$ cat config.mk
export PLATFORM = ihp-sg13g2
export DESIGN_NAME = rasterization2_wrapper
export DESIGN_NICKNAME = d
export VERILOG_FILES = /design/src/rtl/rast_pkg.sv /design/src/rtl/lii_fwft_fifo.sv /design/src/rtl/rasterization2_wrapper.sv
export SDC_FILE = /design/constraint.sdc
export NUM_CORES = 1
export LEC_CHECK = 0
export BUFFER_PORTS_ARGS = -buffer_cell sg13g2_buf_2
export CAP_MARGIN = 20
export CORE_ASPECT_RATIO = 1.1
export CORE_MARGIN = 30
export CORE_UTILIZATION = 50
export CTS_CLUSTER_DIAMETER = 100
export CTS_CLUSTER_SIZE = 8
export DETAILED_ROUTE_END_ITERATION = 6
export GPL_TIMING_DRIVEN = 0
export PLACE_DENSITY = 0.74
export SLEW_MARGIN = 15
export SYNTH_ARGS = -nofsm -noshare
export SYNTH_HDL_FRONTEND = slang
export SYNTH_SLANG_ARGS = --single-unit
export TNS_END_PERCENT = 100
$ cat constraint.sdc
create_clock -name aclk -period 1.6 [get_ports aclk]
set_clock_uncertainty 0.05 [all_clocks]
set_input_delay 0.16 -clock aclk [delete_from_list [all_inputs] [get_ports aclk]]
set_output_delay 0.16 -clock aclk [all_outputs]
set_load 0.1 [all_outputs]
$ cat src/rtl/rast_pkg.sv
// Shared widths and field offsets for the rasterization2 LII wrapper.
package rast_pkg;

  localparam int TRI2D_W   = 56;
  localparam int INFO_W    = 58;
  localparam int FRAG_W    = 32;
  localparam int TRI2D_LSB = 58;
  localparam int CNT_LSB   = 96;
  localparam int CNT_W     = 4;

  typedef logic [FRAG_W-1:0] frag_t;

endpackage

$ cat src/rtl/lii_fwft_fifo.sv
// First-word-fall-through FIFO; head entry is always visible on dout while not empty.
module lii_fwft_fifo #(
  parameter int WIDTH = 8,
  parameter int DEPTH = 4
) (
  input  logic             clk,
  input  logic             rst_n,
  input  logic             push,
  input  logic [WIDTH-1:0] din,
  output logic             full,
  input  logic             pop,
  output logic [WIDTH-1:0] dout,
  output logic             empty
);

  localparam int AW = (DEPTH > 1) ? $clog2(DEPTH) : 1;

  logic [WIDTH-1:0] mem_r [DEPTH];
  logic [AW-1:0]    wr_ptr_r;
  logic [AW-1:0]    rd_ptr_r;
  logic [AW:0]      count_r;
  logic             do_push_s;
  logic             do_pop_s;

  assign full      = (count_r == (AW+1)'(DEPTH));
  assign empty     = (count_r == {(AW+1){1'b0}});
  assign do_push_s = push & ~full;
  assign do_pop_s  = pop & ~empty;
  assign dout      = mem_r[rd_ptr_r];

  // Storage array: contents are qualified by count_r, so no reset is needed.
  always_ff @(posedge clk) begin
    if (do_push_s) begin
      mem_r[wr_ptr_r] <= din;
    end
  end

  // Pointer and occupancy tracking; simultaneous push and pop leaves count unchanged.
  always_ff @(posedge clk or negedge rst_n) begin
    if (!rst_n) begin
      wr_ptr_r <= {AW{1'b0}};
      rd_ptr_r <= {AW{1'b0}};
      count_r  <= {(AW+1){1'b0}};
    end else begin
      if (do_push_s) begin
        wr_ptr_r <= wr_ptr_r + AW'(1'b1);
      end
      if (do_pop_s) begin
        rd_ptr_r <= rd_ptr_r + AW'(1'b1);
      end
      case ({do_push_s, do_pop_s})
        2'b10:   count_r <= count_r + (AW+1)'(1'b1);
        2'b01:   count_r <= count_r - (AW+1)'(1'b1);
        default: count_r <= count_r;
      endcase
    end
  end

endmodule

$ cat src/rtl/rasterization2_wrapper.sv
// LII wrapper for rasterization2: splits input beats into two kernel streams and
// packs the kernel's fragment stream into LII beats with an idle-timeout flush.
module rasterization2_wrapper
  import rast_pkg::*;
#(
  parameter int         PW           = 128,
  parameter int         DEPTH        = 4,
  parameter int         PACK         = 3,
  parameter int         FLUSH_CYCLES = 16,
  parameter logic [7:0] SRC_ID       = 8'h00,
  parameter logic [7:0] DST_ID       = 8'h00
) (
  input  logic               aclk,
  input  logic               arstn,
  input  logic [PW-1:0]      lii_in_p0_tdata,
  input  logic               lii_in_p0_tvalid,
  output logic               lii_in_p0_tready,
  input  logic [7:0]         lii_in_p0_src,
  input  logic [7:0]         lii_in_p0_dst,
  output logic [PW-1:0]      lii_out_p0_tdata,
  output logic               lii_out_p0_tvalid,
  input  logic               lii_out_p0_tready,
  output logic [7:0]         lii_out_p0_src,
  output logic [7:0]         lii_out_p0_dst,
  output logic [TRI2D_W-1:0] triangle_2d_copy_stream_tdata,
  output logic               triangle_2d_copy_stream_tvalid,
  input  logic               triangle_2d_copy_stream_tready,
  output logic [INFO_W-1:0]  triangle_info_stream_tdata,
  output logic               triangle_info_stream_tvalid,
  input  logic               triangle_info_stream_tready,
  input  frag_t              fragment_stream_tdata,
  input  logic               fragment_stream_tvalid,
  output logic               fragment_stream_tready,
  output logic               ce
);

  localparam int ACC_W  = PACK * FRAG_W;
  localparam int IDLE_W = $clog2(FLUSH_CYCLES + 1);
  localparam logic [CNT_W-1:0]  LAST_LANE = CNT_W'(PACK - 1);
  localparam logic [CNT_W-1:0]  FULL_CNT  = CNT_W'(PACK);
  localparam logic [IDLE_W-1:0] IDLE_LAST = IDLE_W'(FLUSH_CYCLES - 1);

  logic full_tri_s, full_info_s, empty_tri_s, empty_info_s, push_s;

  assign lii_in_p0_tready = arstn & ~full_tri_s & ~full_info_s;
  assign push_s           = lii_in_p0_tvalid & lii_in_p0_tready;

  lii_fwft_fifo #(.WIDTH(TRI2D_W), .DEPTH(DEPTH)) u_tri_fifo (
    .clk   (aclk),
    .rst_n (arstn),
    .push  (push_s),
    .din   (lii_in_p0_tdata[TRI2D_LSB +: TRI2D_W]),
    .full  (full_tri_s),
    .pop   (triangle_2d_copy_stream_tvalid & triangle_2d_copy_stream_tready),
    .dout  (triangle_2d_copy_stream_tdata),
    .empty (empty_tri_s)
  );

  lii_fwft_fifo #(.WIDTH(INFO_W), .DEPTH(DEPTH)) u_info_fifo (
    .clk   (aclk),
    .rst_n (arstn),
    .push  (push_s),
    .din   (lii_in_p0_tdata[INFO_W-1:0]),
    .full  (full_info_s),
    .pop   (triangle_info_stream_tvalid & triangle_info_stream_tready),
    .dout  (triangle_info_stream_tdata),
    .empty (empty_info_s)
  );

  assign triangle_2d_copy_stream_tvalid = ~empty_tri_s;
  assign triangle_info_stream_tvalid    = ~empty_info_s;

  logic [ACC_W-1:0]  acc_r;
  logic [CNT_W-1:0]  cnt_r;
  logic [IDLE_W-1:0] idle_r;
  logic              out_valid_r;
  logic [PW-1:0]     out_data_r;
  logic              stall_s, accept_s, full_trig_s, flush_s, emit_s;
  logic [ACC_W-1:0]  acc_ins_s;
  logic [PW-1:0]     beat_s;

  assign stall_s                = out_valid_r & ~lii_out_p0_tready;
  assign fragment_stream_tready = arstn & ~stall_s;
  assign ce                     = arstn & ~stall_s;
  assign accept_s               = fragment_stream_tvalid & fragment_stream_tready;
  assign full_trig_s            = accept_s & (cnt_r == LAST_LANE);
  // Partial-beat timeout; a stall freezes it and any accept pre-empts it.
  assign flush_s = (cnt_r != {CNT_W{1'b0}}) & ~accept_s & ~stall_s & (idle_r == IDLE_LAST);
  assign emit_s  = full_trig_s | flush_s;

  // Accumulator view with the incoming fragment dropped into lane cnt_r.
  always_comb begin
    acc_ins_s = acc_r;
    for (int l = 0; l < PACK; l++) begin
      if (accept_s && (cnt_r == CNT_W'(l))) begin
        acc_ins_s[l*FRAG_W +: FRAG_W] = fragment_stream_tdata;
      end else begin
        acc_ins_s[l*FRAG_W +: FRAG_W] = acc_r[l*FRAG_W +: FRAG_W];
      end
    end
  end

  // Outgoing beat: lanes low, lane count at CNT_LSB, everything else zero.
  always_comb begin
    beat_s                     = {PW{1'b0}};
    beat_s[ACC_W-1:0]          = acc_ins_s;
    beat_s[CNT_LSB +: CNT_W]   = full_trig_s ? FULL_CNT : cnt_r;
  end

  // Lane accumulator, lane count and idle counter.
  always_ff @(posedge aclk or negedge arstn) begin
    if (!arstn) begin
      acc_r  <= {ACC_W{1'b0}};
      cnt_r  <= {CNT_W{1'b0}};
      idle_r <= {IDLE_W{1'b0}};
    end else if (emit_s) begin
      acc_r  <= {ACC_W{1'b0}};
      cnt_r  <= {CNT_W{1'b0}};
      idle_r <= {IDLE_W{1'b0}};
    end else if (accept_s) begin
      acc_r  <= acc_ins_s;
      cnt_r  <= cnt_r + CNT_W'(1'b1);
      idle_r <= {IDLE_W{1'b0}};
    end else if (cnt_r == {CNT_W{1'b0}}) begin
      idle_r <= {IDLE_W{1'b0}};
    end else if (!stall_s) begin
      idle_r <= idle_r + IDLE_W'(1'b1);
    end else begin
      idle_r <= idle_r;
    end
  end

  // Output register; data is kept after drain so tdata holds its last value.
  always_ff @(posedge aclk or negedge arstn) begin
    if (!arstn) begin
      out_valid_r <= 1'b0;
      out_data_r  <= {PW{1'b0}};
    end else if (emit_s) begin
      out_valid_r <= 1'b1;
      out_data_r  <= beat_s;
    end else if (lii_out_p0_tready) begin
      out_valid_r <= 1'b0;
    end else begin
      out_valid_r <= out_valid_r;
    end
  end

  assign lii_out_p0_tdata  = out_data_r;
  assign lii_out_p0_tvalid = out_valid_r;
  assign lii_out_p0_src    = SRC_ID;
  assign lii_out_p0_dst    = DST_ID;

  logic unused_s;
  assign unused_s = ^{lii_in_p0_src, lii_in_p0_dst, lii_in_p0_tdata};

endmodule
==> summary.txt, run 1 <==
first-pass GRT wire length -> 176 mm
Die Width -> 377 um
Initial Util -> 50.1%
Metal3 GRT Util -> 15.6%
Core Util, Final -> 68.0%
critical path required time -> 1.77 ns
CP startpoint -> u_info_fifo.count_r[0]
Startpoint Class -> flop
Final setup violation count -> 0
max-slew violation count -> 0
drt pass-1 iters -> 5
layout cell share with drive strength beyond 1 -> 23.1%
Setup Crit Path Kind -> flop to flop
GRT Util Overall -> 10.0%
cell count of the worst reg-to-reg path -> 12
gp weighted congestion -> 0.555
#FFs+latches synth -> 676
DR iter-0 viols -> 955
final hold vios -> 0
end of the critical path -> u_tri_fifo.mem_r[3][39]
Crit Reg-Reg Startpoint -> u_info_fifo.count_r[0]
IO Pins -> 447
CTS buffer count -> 103
Metal4 Usage GRT -> 0.307%
Most used DFF post-synth -> dfrbpq_1
post-route insts no fill -> 3313
routed vias -> 19500
Worst Setup End Kind -> flop
Final Cycle Share -> 98.2%
clk buf depth -> 3
Peak VDD IR -> 0.0161 V
RR Endpoint -> u_tri_fifo.mem_r[3][39]
Tmin final -> 1.57 ns
r2r setup slk -> 0.03 ns
multi-input logic area -> 0.0187 mm2
max-fanout violation count -> 1
Clock Pin Slew Worst Setup and Hold Paths -> 0.03 ns
Total Nets Final -> 3485
Layout fillers -> 4462
Seq/Total Area, Yosys -> 60.1%
Yosys top cell area share -> 60.1%
DRC violations left -> 0
top post-synthesis cells by area -> dfrbpq_1 (60%), mux2_1 (21%), mux4_1 (7.9%)
failing checks -> max-fanout violations
Core Rows -> 92
area leader, netlist -> dfrbpq_1
Clk Latency, worst-skew pair -> 0.35 ns
worst hold-check path type -> primary input to async pin
setup slack after placement -> -1.75 ns
Top Usage Layer GRT -> Metal2
area occupied by registers -> 0.0331 mm2
overall die area -> 0.154 mm2
Core ar. -> 0.110 mm2
Metal2 global-route usage -> 25.2%
count of cell types in the netlist -> 37
TritonCTS clock tree -> built
Pleak -> 2.97 uW
Area Growth Syn to Fin -> 35.6%
slowest stage delay, CP -> 0.20 ns
grt ovf -> 0
clk root buf -> buf_16
most used cell along the critical path -> buf_16
Die Height -> 408 um
initial antenna violation count -> 1
Worst slew margin -> 88.6%
FMAX -> 0.636 GHz
Post-Syn Instances -> 1970
Sink Count -> 676
CP max-delay cell -> a221oi_1
overall power -> 87600 uW
routed length per instance -> 36.6 um
Detail Route Antenna Nets -> 0
run status -> complete, but fails checks
Via density -> 5.89
Port Buf Inserts -> 370
Synth Area per Inst -> 28.0 um2
ant diodes -> 0
post-synthesis cell area -> 0.0551 mm2
critical-path cell list -> nor2_2 -> a221oi_1 -> buf_2 -> buf_8 -> buf_16 -> nand3_1 -> buf_4 -> buf_16 -> buf_16 -> buf_16 -> buf_16 -> mux2_1
PwrDens -> 1170 mW/mm2
Synth Warn # -> 1
unrepaired setup endpoints after global routing -> yes
Placed Cells -> 2994
Data arrival, critical path -> 1.74 ns
tap cells -> 0
DP HPWL -> 90.1 mm
vias in the first global route -> 21600
maxcap violations -> 0
DRT Wirelength -> 121 mm
largest net degree at the start of global routing -> 17
final worst slack -> 0.0288 ns
Critical Path Fanout Max -> 8
worst slew pin tran -> 0.285 ns
H-Tree Depth -> 4
## through the flow
| step | TNS (ns) | hold slack, ns | instance area, um2 |
|---|---|---|---|
| after detailed placement | -800.47 | 0.216 | 63200 |
| after CTS | -2.30 | 0.0271 | 73900 |
| after floorplan | 0 | 0.199 | 58800 |
| final | 0 | 0.0872 | 74800 |
| after global routing | -3.63 | 0.0460 | 74800 |
| after global placement | -1981.12 | 0.209 | 62100 |
## kinds of logic (layout without fill, tap and decap cells)
| group | after synthesis | in the layout | share of synthesized area, % |
|---|---|---|---|
| other | 2 | 500 | 0.0263 |
| AOI/OAI and AO/OA | 93 | 93 | 1.63 |
| xor gates and xnor gates | 9 | 9 | 0.237 |
| DFF | 676 | 676 | 60.1 |
| and+or+nand+nor | 185 | 185 | 3.09 |
| muxes | 752 | 752 | 28.9 |
| buffers and inverters | 253 | 1098 | 6.08 |
## flip-flops by register name, summed over array words and instances, names as in the netlist
name	flops
u_info_fifo.count_r	3
idle_r	5
u_info_fifo.rd_ptr_r	2
u_tri_fifo.mem_r	224
u_info_fifo.wr_ptr_r	2
u_tri_fifo.wr_ptr_r	2
u_info_fifo.mem_r	232
lii_out_p0_tvalid	1
u_tri_fifo.count_r	3
lii_out_p0_tdata	100
u_tri_fifo.rd_ptr_r	2
acc_r	96
cnt_r	4
## power by group
group / internal [uW] / total (uW) / switching [uW]
Sequential: 33600 / 36300 / 2730
Clock: 10300 / 15500 / 5150
Combinational: 14700 / 35800 / 21100
## metal layers
| layer | vias to the layer above | wire length (um) |
|---|---|---|
| Metal5 | - | 35 |
| Metal4 | 4 | 2350 |
| Metal3 | 293 | 52100 |
| Metal2 | 9297 | 66900 |
| Metal1 | 9906 | - |
## worst min-delay path by stage
| stage | to | from | cells after the start | slack (ns) |
|---|---|---|---|---|
| final | lii_out_p0_tdata[29] | arstn | 2 | 0.09 |
| after global routing | lii_out_p0_tdata[29] | arstn | 2 | 0.05 |
| after CTS | cnt_r[1] | fragment_stream_tvalid | 3 | 0.03 |
| after detailed placement | acc_r[72] | acc_r[72] | 1 | 0.22 |
| after global placement | idle_r[4] | idle_r[4] | 2 | 0.21 |
| after floorplan | idle_r[4] | idle_r[4] | 2 | 0.20 |
## synth_stat cells (6+ instances only)
cell type,n
dfrbpq_1,676
nand2_1,46
nor2_1,8
buf_8,31
o21ai_1,54
a21oi_1,21
a22oi_1,10
buf_2,29
buf_1,77
and3_1,9
xnor2_1,7
inv_1,52
nand3b_1,6
mux4_1,114
nor2b_1,69
mux2_1,638
nor3_1,9
nand3_1,8
buf_4,45
buf_16,19
## cell usage in the layout, fill, tap and decap left out, types with 103 or more instances in the layout
cell type / n
dlygate4sd3_1: 148
buf_16: 181
buf_1: 155
buf_4: 125
tiehi: 456
mux4_1: 114
buf_2: 332
mux2_1: 638
dfrbpq_1: 666
buf_8: 103
## cell type report
type,instances,share of cell area [%]
Sequential cell,676,44.3
Multi-Input combinational cell,1039,25.0
Timing Repair Buffer,741,14.1
Clock buffer,114,6.92
Tie cell,500,4.85
Buffer,189,4.39
Inverter,52,0.379
Clock inverter,2,0.0243
## critical path: cells and delay by family, from the launching register on
kind	cells	cell delay [ns]
buffers and inverters	8	0.73
flip-flops	1	0.19
AO/OA/AOI/OAI	1	0.20
AND/OR/NAND/NOR	2	0.12
multiplexers	1	0.13
## what timing repair did
| action | in CTS | in global routing |
|---|---|---|
| hold buffers | 148 | 0 |
| endpoints found under the hold margin | 498 | 0 |
| setup buffers | 44 | 27 |
| endpoints found under the setup margin | 785 | 601 |
| pin swaps | 4 | 3 |
| resized for setup | 388 | 117 |
| cloned | 0 | 0 |
Power figures use the tool's default switching activity.
==> run 2, diff against run 1 <==
--- a/config.mk
+++ b/config.mk
@@ -7,7 +7,7 @@
 export LEC_CHECK = 0
 export BUFFER_PORTS_ARGS = -buffer_cell sg13g2_buf_2
 export CAP_MARGIN = 20
-export CORE_ASPECT_RATIO = 1.1
+export CORE_ASPECT_RATIO = 2
 export CORE_MARGIN = 30
 export CORE_UTILIZATION = 50
 export CTS_CLUSTER_DIAMETER = 100
@@ -18,5 +18,6 @@
 export SLEW_MARGIN = 15
 export SYNTH_ARGS = -nofsm -noshare
 export SYNTH_HDL_FRONTEND = slang
+export SYNTH_HIERARCHICAL = 1
 export SYNTH_SLANG_ARGS = --single-unit
 export TNS_END_PERCENT = 100
==> summary.txt, run 2 <==
area leader, netlist -> dfrbpq_1
Synth Warn # -> 5 (+4)
Most used DFF post-synth -> dfrbpq_1
H-Tree Depth -> 4 (unchanged)
layout cell share with drive strength beyond 1 -> 25.9% (+2.8 points)
Post-Syn Instances -> 1928 (-2.1%)
failing checks -> max-fanout violations, negative setup slack
clk buf depth -> 3 (unchanged)
Detail Route Antenna Nets -> 0 (unchanged)
largest net degree at the start of global routing -> 17 (unchanged)
Synth Area per Inst -> 28.2 um2 (+0.74%)
Seq/Total Area, Yosys -> 60.9% (+0.86 points)
DP HPWL -> 99.3 mm (+10%)
routed vias -> 20600 (+5.5%)
Clk Latency, worst-skew pair -> 0.34 ns (about the same)
count of cell types in the netlist -> 37 (unchanged)
top post-synthesis cells by area -> dfrbpq_1 (61%), mux2_1 (19%), mux4_1 (8.0%)
overall die area -> 0.154 mm2 (+0.34%)
vias in the first global route -> 21600 (-0.088%)
run status -> complete, but fails checks
Worst Setup End Kind -> flop
max-fanout violation count -> 1 (unchanged)
top cells by count, synth -> dfrbpq_1 (676), mux2_1 (562), mux4_1 (114), nand2_1 (110), buf_1 (77)
Final setup violation count -> 417 (+417)
first-pass GRT wire length -> 190 mm (+7.9%)
GRT Util Overall -> 11.1% (+1.0 points)
PwrDens -> 1140 mW/mm2 (-2.9%)
Core ar. -> 0.108 mm2 (-1.6%)
Tmin final -> 1.82 ns (+0.245 ns)
Worst slew margin -> 87.6% (-1.1 points)
initial antenna violation count -> 0 (-1)
grt ovf -> 0 (unchanged)
DR iter-0 viols -> 1165 (+22%)
Layout fillers -> 3864 (-13%)
Largest register FFs -> 232 (unchanged)
Data arrival, critical path -> 1.98 ns (+0.24 ns)
critical path required time -> 1.76 ns (about the same)
Core Rows -> 123 (+34%)
gp weighted congestion -> 0.576 (+3.9%)
DRT Wirelength -> 141 mm (+17%)
FMAX -> 0.551 GHz (-13%)
drt pass-1 iters -> 4 (-1)
Setup Crit Path Kind -> primary input to flop
commonest non-fill, non-tap cell in the layout -> dfrbpq_1
max-slew violation count -> 0 (unchanged)
Peak VDD IR -> 0.0216 V (+35%)
clk root buf -> buf_16
IO Pins -> 447 (unchanged)
DRC violations left -> 0 (unchanged)
count leader, synth -> dfrbpq_1
unrepaired setup endpoints after global routing -> yes
worst hold-check path type -> primary input to async pin
#FFs+latches synth -> 676 (unchanged)
tap cells -> 0 (unchanged)
TritonCTS clock tree -> built
Critical Path Fanout Max -> 8 (unchanged)
Startpoint Class -> primary input
final hold vios -> 0 (unchanged)
post-route cell area -> 0.0779 mm2 (+4.1%)
multi-input logic area -> 0.0181 mm2 (-2.9%)
Area Growth Syn to Fin -> 43.2%
Pleak -> 2.85 uW (-4.2%)
CTS buffer count -> 102 (-0.97%)
Sink Count -> 676 (unchanged)
most frequent cells in the layout -> dfrbpq_1 (660), mux2_1 (562), tiehi (456), buf_2 (318), buf_16 (269)
Total Nets Final -> 3518 (+0.95%)
Port Buf Inserts -> 372 (+0.54%)
setup slack after placement -> -2.06 ns (-0.305 ns)
worst slew pin tran -> 0.311 ns (+0.0266 ns)
Final Cycle Share -> 114% (+15 points)
post-synthesis cell area -> 0.0544 mm2 (-1.4%)
ant diodes -> 0 (unchanged)
maxcap violations -> 0 (unchanged)
largest register by flop count -> u_info_fifo/mem_r
Setup TNS -> -42.28 ns (-42.28 ns)
Via density -> 6.15 (+4.5%)
area occupied by registers -> 0.0331 mm2 (about the same)
Placed Area -> 0.0631 mm2 (-0.30%)
Clock Pin Slew Worst Setup and Hold Paths -> 0.02 ns (about the same)
Yosys top cell area share -> 60.9% (+0.86 points)
Die Height -> 526 um (+29%)
Die Width -> 293 um (-22%)
Initial Util -> 50.2% (+0.10 points)
routed length per instance -> 42.3 um (+15%)
final worst slack -> -0.216 ns (-0.245 ns)
-- run 2: cell count changes in the layout (fill, tap and decap cells not counted), sizes merged, moves of 7 or more --
| cell | delta |
|---|---|
| and3 | -10 |
| a21oi | -11 |
| xor2 | +7 |
| buf | +60 |
| nor3 | +10 |
| nor2b | -30 |
| mux2 | -48 |
| o21ai | -10 |
| nand2 | +65 |
| a22oi | +22 |
| inv | -14 |
-- run 2: routing by layer --
layer | vias to the layer above | routed length, um | global-route usage, %
Metal5 | - | 36 | 0
Metal4 | 7 | 4170 | 0.250
Metal3 | 509 | 58200 | 16.7
Metal2 | 10200 | 79100 | 28.4
Metal1 | 9899 | - | -
-- run 2: cells by family after synthesis --
logic type / after synthesis / synth area share [%]
XOR/XNOR: 12 / 0.320
AO/OA/AOI/OAI: 89 / 1.61
flip-flops: 676 / 60.9
other: 3 / 0.0401
multiplexers: 704 / 27.8
buffers and inverters: 223 / 5.85
AND/OR/NAND/NOR: 221 / 3.48
-- run 2: path summary, 6_finish.rpt --
check / from / end / slack, ns / cells past startpoint
min reg2reg: acc_r[79] / acc_r[79] / 0.22 / 1
max in group asynchronous: arstn / lii_out_p0_tdata[56] / 0.35 / 6
max: arstn / u_info_fifo/mem_r[1][52] / -0.22 / 16
min in group aclk: fragment_stream_tvalid / idle_r[4] / 0.07 / 4
max reg2reg: u_info_fifo/count_r[1] / u_info_fifo/mem_r[1][52] / -0.19 / 15
min: arstn / u_tri_fifo/count_r[1] / 0.05 / 1
-- run 2: cell type report --
cell class                      instances  share of cell area, %
Sequential cell                       676                   42.6
Multi-Input combinational cell       1026                   23.3
Timing Repair Buffer                  829                   17.9
Clock buffer                          113                   6.58
Buffer                                161                   4.71
Tie cell                              500                   4.66
Inverter                               39                  0.305
Clock inverter                          1                 0.0140
-- run 2: per-stage QoR --
| stage | instances | utilization (%) | total power (uW) | hold slack (ns) |
|---|---|---|---|---|
| 2_1_floorplan | 2425 | - | 59300 | 0.206 |
| 3_3_place_gp | 2797 | 57.3 | 65600 | 0.215 |
| 3_5_place_dp | 2946 | 58.3 | 66900 | 0.218 |
| 4_1_cts | 3268 | 69.5 | 85800 | -0.0564 |
| 5_1_grt | 3345 | 71.9 | 90900 | 0.0224 |
| 6_report | 3345 | 71.9 | 88600 | 0.0465 |
-- run 2: worst max-delay path, cell delays in order --
cell	delay [ns]
buf_4	0.13
buf_4	0.18
buf_4	0.16
inv_1	0.08
nor3_2	0.14
and2_2	0.16
buf_8	0.09
nand2_2	0.05
a21oi_2	0.09
nor2b_2	0.15
buf_8	0.11
buf_16	0.07
buf_16	0.07
buf_16	0.07
buf_16	0.07
mux2_1	0.16
-- run 2: repair_timing --
action / 4_1_cts / 5_1_grt
pin swaps: 13 / 20
endpoints found under the hold margin: 523 / 4
resized for setup: 491 / 214
hold buffers: 146 / 1
endpoints found under the setup margin: 783 / 719
setup buffers: 78 / 96
-- run 2: report_power, final --
group	switching (uW)	total (uW)	internal, uW
combinational	21200	37000	15800
sequential	3000	36100	33100
clock	5280	15500	10200
total	29500	88600	59100
==> run 3, diff against run 2 <==
--- a/config.mk
+++ b/config.mk
@@ -15,6 +15,7 @@
 export DETAILED_ROUTE_END_ITERATION = 6
 export GPL_TIMING_DRIVEN = 0
 export PLACE_DENSITY = 0.74
+export SKIP_CTS_REPAIR_TIMING = 1
 export SLEW_MARGIN = 15
 export SYNTH_ARGS = -nofsm -noshare
 export SYNTH_HDL_FRONTEND = slang
==> constraint.sdc (replaced) <==
create_clock -name aclk -period 1.6 [get_ports aclk]
set_clock_uncertainty 0.05 [all_clocks]
set_input_delay 0.48 -clock aclk [delete_from_list [all_inputs] [get_ports aclk]]
set_output_delay 0.48 -clock aclk [all_outputs]
set_load 0.1 [all_outputs]
==> summary.txt, run 3 (synthesis results as in run 2) <==
Metal4 WL -> 2.48 mm (-41%)
run status -> complete, but fails checks
worst slew pin tran -> 0.366 ns (+0.0550 ns)
max-fanout violation count -> 1 (unchanged)
Area Growth Syn to Fin -> 35.5%
Port Buf Inserts -> 372 (unchanged)
maxcap violations -> 0 (unchanged)
r2r setup slk -> -0.24 ns (-0.05 ns)
DRC violations left -> 0 (unchanged)
DR top layer -> Metal4
routed length per instance -> 38.9 um (-8.0%)
Clk network pwr share -> 17.7% (+0.2 points)
critical path required time -> 1.76 ns (about the same)
Worst slew margin -> 85.4% (-2.2 points)
FMAX -> 0.531 GHz (-3.5%)
Initial Util -> 50.2% (unchanged)
Core Rows -> 123 (unchanged)
GRT Util Overall -> 9.79% (-1.3 points)
slowest stage delay, CP -> 0.18 ns (about the same)
Net Sw Power -> 28400 uW (-3.6%)
first-pass GRT wire length -> 170 mm (-10%)
layout cell share with drive strength beyond 1 -> 25.9% (+0.029 points)
hold path endpoint -> acc_r[88]
Startpoint Class -> primary input
Sink Count -> 676 (unchanged)
most used cell along the critical path -> buf_16
DRT Wirelength -> 123 mm (-13%)
Setup Crit Path Kind -> primary input to flop
unrepaired setup endpoints after global routing -> yes
Critical Path Fanout Max -> 8 (unchanged)
combinational fraction of design power -> 41.2% (-0.6 points)
initial antenna violation count -> 0 (unchanged)
gp weighted congestion -> 0.581 (+0.87%)
DR iter-0 viols -> 787 (-32%)
CP bufs+invs -> 10 (unchanged)
Total Nets Final -> 3337 (-5.1%)
final hold vios -> 0 (unchanged)
sw frac -> 32.7% (-0.57 points)
max-slew violation count -> 0 (unchanged)
final worst slack -> -0.282 ns (-0.0653 ns)
H-Tree Depth -> 4 (unchanged)
Metal3 WL -> 52.1 mm (-11%)
delay-heaviest family, CP -> buffers and inverters
Clk Latency, worst-skew pair -> 0.33 ns (about the same)
IO Pins -> 447 (unchanged)
TritonCTS clock tree -> built
Reg power frac -> 41.2% (+0.5 points)
Via density -> 5.95 (-3.3%)
routed vias -> 18800 (-8.5%)
clk buf depth -> 3 (unchanged)
Die Height -> 526 um (unchanged)
Peak VDD IR -> 0.0156 V (-28%)
commonest non-fill, non-tap cell in the layout -> dfrbpq_1
drt pass-1 iters -> 5 (+1)
overall die area -> 0.154 mm2 (unchanged)
largest net degree at the start of global routing -> 17 (unchanged)
Pleak -> 2.96 uW (+3.9%)
Largest register FFs -> 232 (unchanged)
Min-Delay Startpoint -> acc_r[88]
largest register by flop count -> u_info_fifo/mem_r
ant diodes -> 0 (unchanged)
clk root buf -> buf_16
Clock Pin Slew Worst Setup and Hold Paths -> 0.02 ns (about the same)
Crit Reg-Reg Startpoint -> u_tri_fifo/count_r[1]
CTS buffer count -> 102 (unchanged)
critical-path cell list -> buf_16 -> buf_16 -> buf_2 -> inv_8 -> nor3_2 -> and2_2 -> buf_8 -> nand2_2 -> a21oi_2 -> and2_1 -> buf_8 -> buf_16 -> buf_16 -> buf_16 -> buf_16 -> mux2_1
most frequent cells in the layout -> dfrbpq_1 (667), mux2_1 (562), tiehi (456), buf_2 (316), buf_16 (225)
Final Cycle Share -> 118% (+4.1 points)
Core ar. -> 0.108 mm2 (unchanged)
Final setup violation count -> 703 (+69%)
Worst Setup End Kind -> flop
Core Util, Final -> 68.0% (-3.9 points)
Detail Route Antenna Nets -> 0 (unchanged)
cell count of the worst reg-to-reg path -> 16 (+1)
RR Endpoint -> u_tri_fifo/mem_r[3][32]
setup slack after placement -> -2.20 ns (-0.141 ns)
Data arrival, critical path -> 2.04 ns (+0.06 ns)
vias in the first global route -> 20200 (-6.5%)
CP max-delay cell -> buf_2
Pint -> 58500 uW (-1.1%)
grt ovf -> 0 (unchanged)
Tmin final -> 1.88 ns (+0.0653 ns)
DP HPWL -> 95.2 mm (-4.2%)
PwrDens -> 1180 mW/mm2 (+3.7%)
tap cells -> 0 (unchanged)
Metal2 wire length -> 68.6 mm (-13%)
Die Width -> 293 um (unchanged)
worst hold-check path type -> flop to flop
Hold Path Depth -> 1
Layout fillers -> 4346 (+12%)
failing checks -> max-fanout violations, negative setup slack
-- run 3: cell count changes in the layout (fill, tap and decap cells not counted), moves of 4 or more --
cell | previous run | this run
dfrbpq_2 | 16 | 9
buf_1 | 169 | 173
buf_16 | 269 | 225
dfrbpq_1 | 660 | 667
dlygate4sd3_1 | 147 | 0
buf_8 | 119 | 126
-- run 3: worst register-to-register path: cells and delay by family (launching register included) --
family | cells | stage delay [ns]
compound gates | 1 | 0.09
buf+inv | 8 | 0.68
flops | 1 | 0.19
mux | 1 | 0.17
simple gates | 6 | 0.55
-- run 3: metrics by stage --
| stage | total power, uW | hold slack (ns) | cell area [um2] | cells | setup TNS, ns |
|---|---|---|---|---|---|
| CTS | 82500 | 0.201 | 68400 | 3062 | -945.24 |
| global route | 89500 | 0.206 | 73600 | 3164 | -151.73 |
| global placement | 65700 | 0.214 | 62100 | 2797 | -2120.16 |
| floorplan | 59300 | 0.206 | 58800 | 2425 | -232.32 |
| finish | 86900 | 0.221 | 73600 | 3164 | -106.22 |
| detailed placement | 67000 | 0.217 | 63200 | 2948 | -1236.23 |
-- run 3: area by class of cell --
type / count / area [um2] / share of cell area (%)
Tie cell: 500 / 3630 / 4.93
Buffer: 174 / 3850 / 5.23
Clock inverter: 1 / 10.9 / 0.0148
Timing Repair Buffer: 635 / 9510 / 12.9
Sequential cell: 676 / 33100 / 45.0
Multi-Input combinational cell: 1026 / 18100 / 24.6
Clock buffer: 113 / 5130 / 6.96
Inverter: 39 / 243 / 0.330
-- run 3: worst max path at each step --
stage                      startpoint                  endpoint  slack, ns  depth (start not counted)
2_1_floorplan                   arstn  u_info_fifo/mem_r[1][37]      -0.57                         11
3_3_place_gp                    arstn   u_tri_fifo/mem_r[1][27]      -2.69                         11
3_5_place_dp                    arstn      lii_out_p0_tdata[69]      -2.20                         17
4_1_cts                         arstn      lii_out_p0_tdata[91]      -1.78                         17
5_1_grt        u_info_fifo/count_r[1]  u_info_fifo/mem_r[1][43]      -0.36                         16
6_report                        arstn   u_tri_fifo/mem_r[3][32]      -0.28                         16
-- run 3: power by group through the flow --
| stage | combinational (uW) | sequential, uW | clock [uW] |
|---|---|---|---|
| 4_1_cts | 31400 | 35600 | 15400 |
| 3_5_place_dp | 31200 | 35800 | 0 |
| 2_1_floorplan | 22000 | 37400 | 0 |
| 5_1_grt | 37200 | 36300 | 16000 |
| 3_3_place_gp | 30300 | 35400 | 0 |
| 6_report | 35800 | 35800 | 15400 |
-- run 3: metal layers --
layer | track usage (%) | vias up
Metal5 | 0 | -
Metal3 | 15.2 | 304
Metal4 | 0.278 | 0
Metal2 | 24.6 | 8986
Metal1 | - | 9531
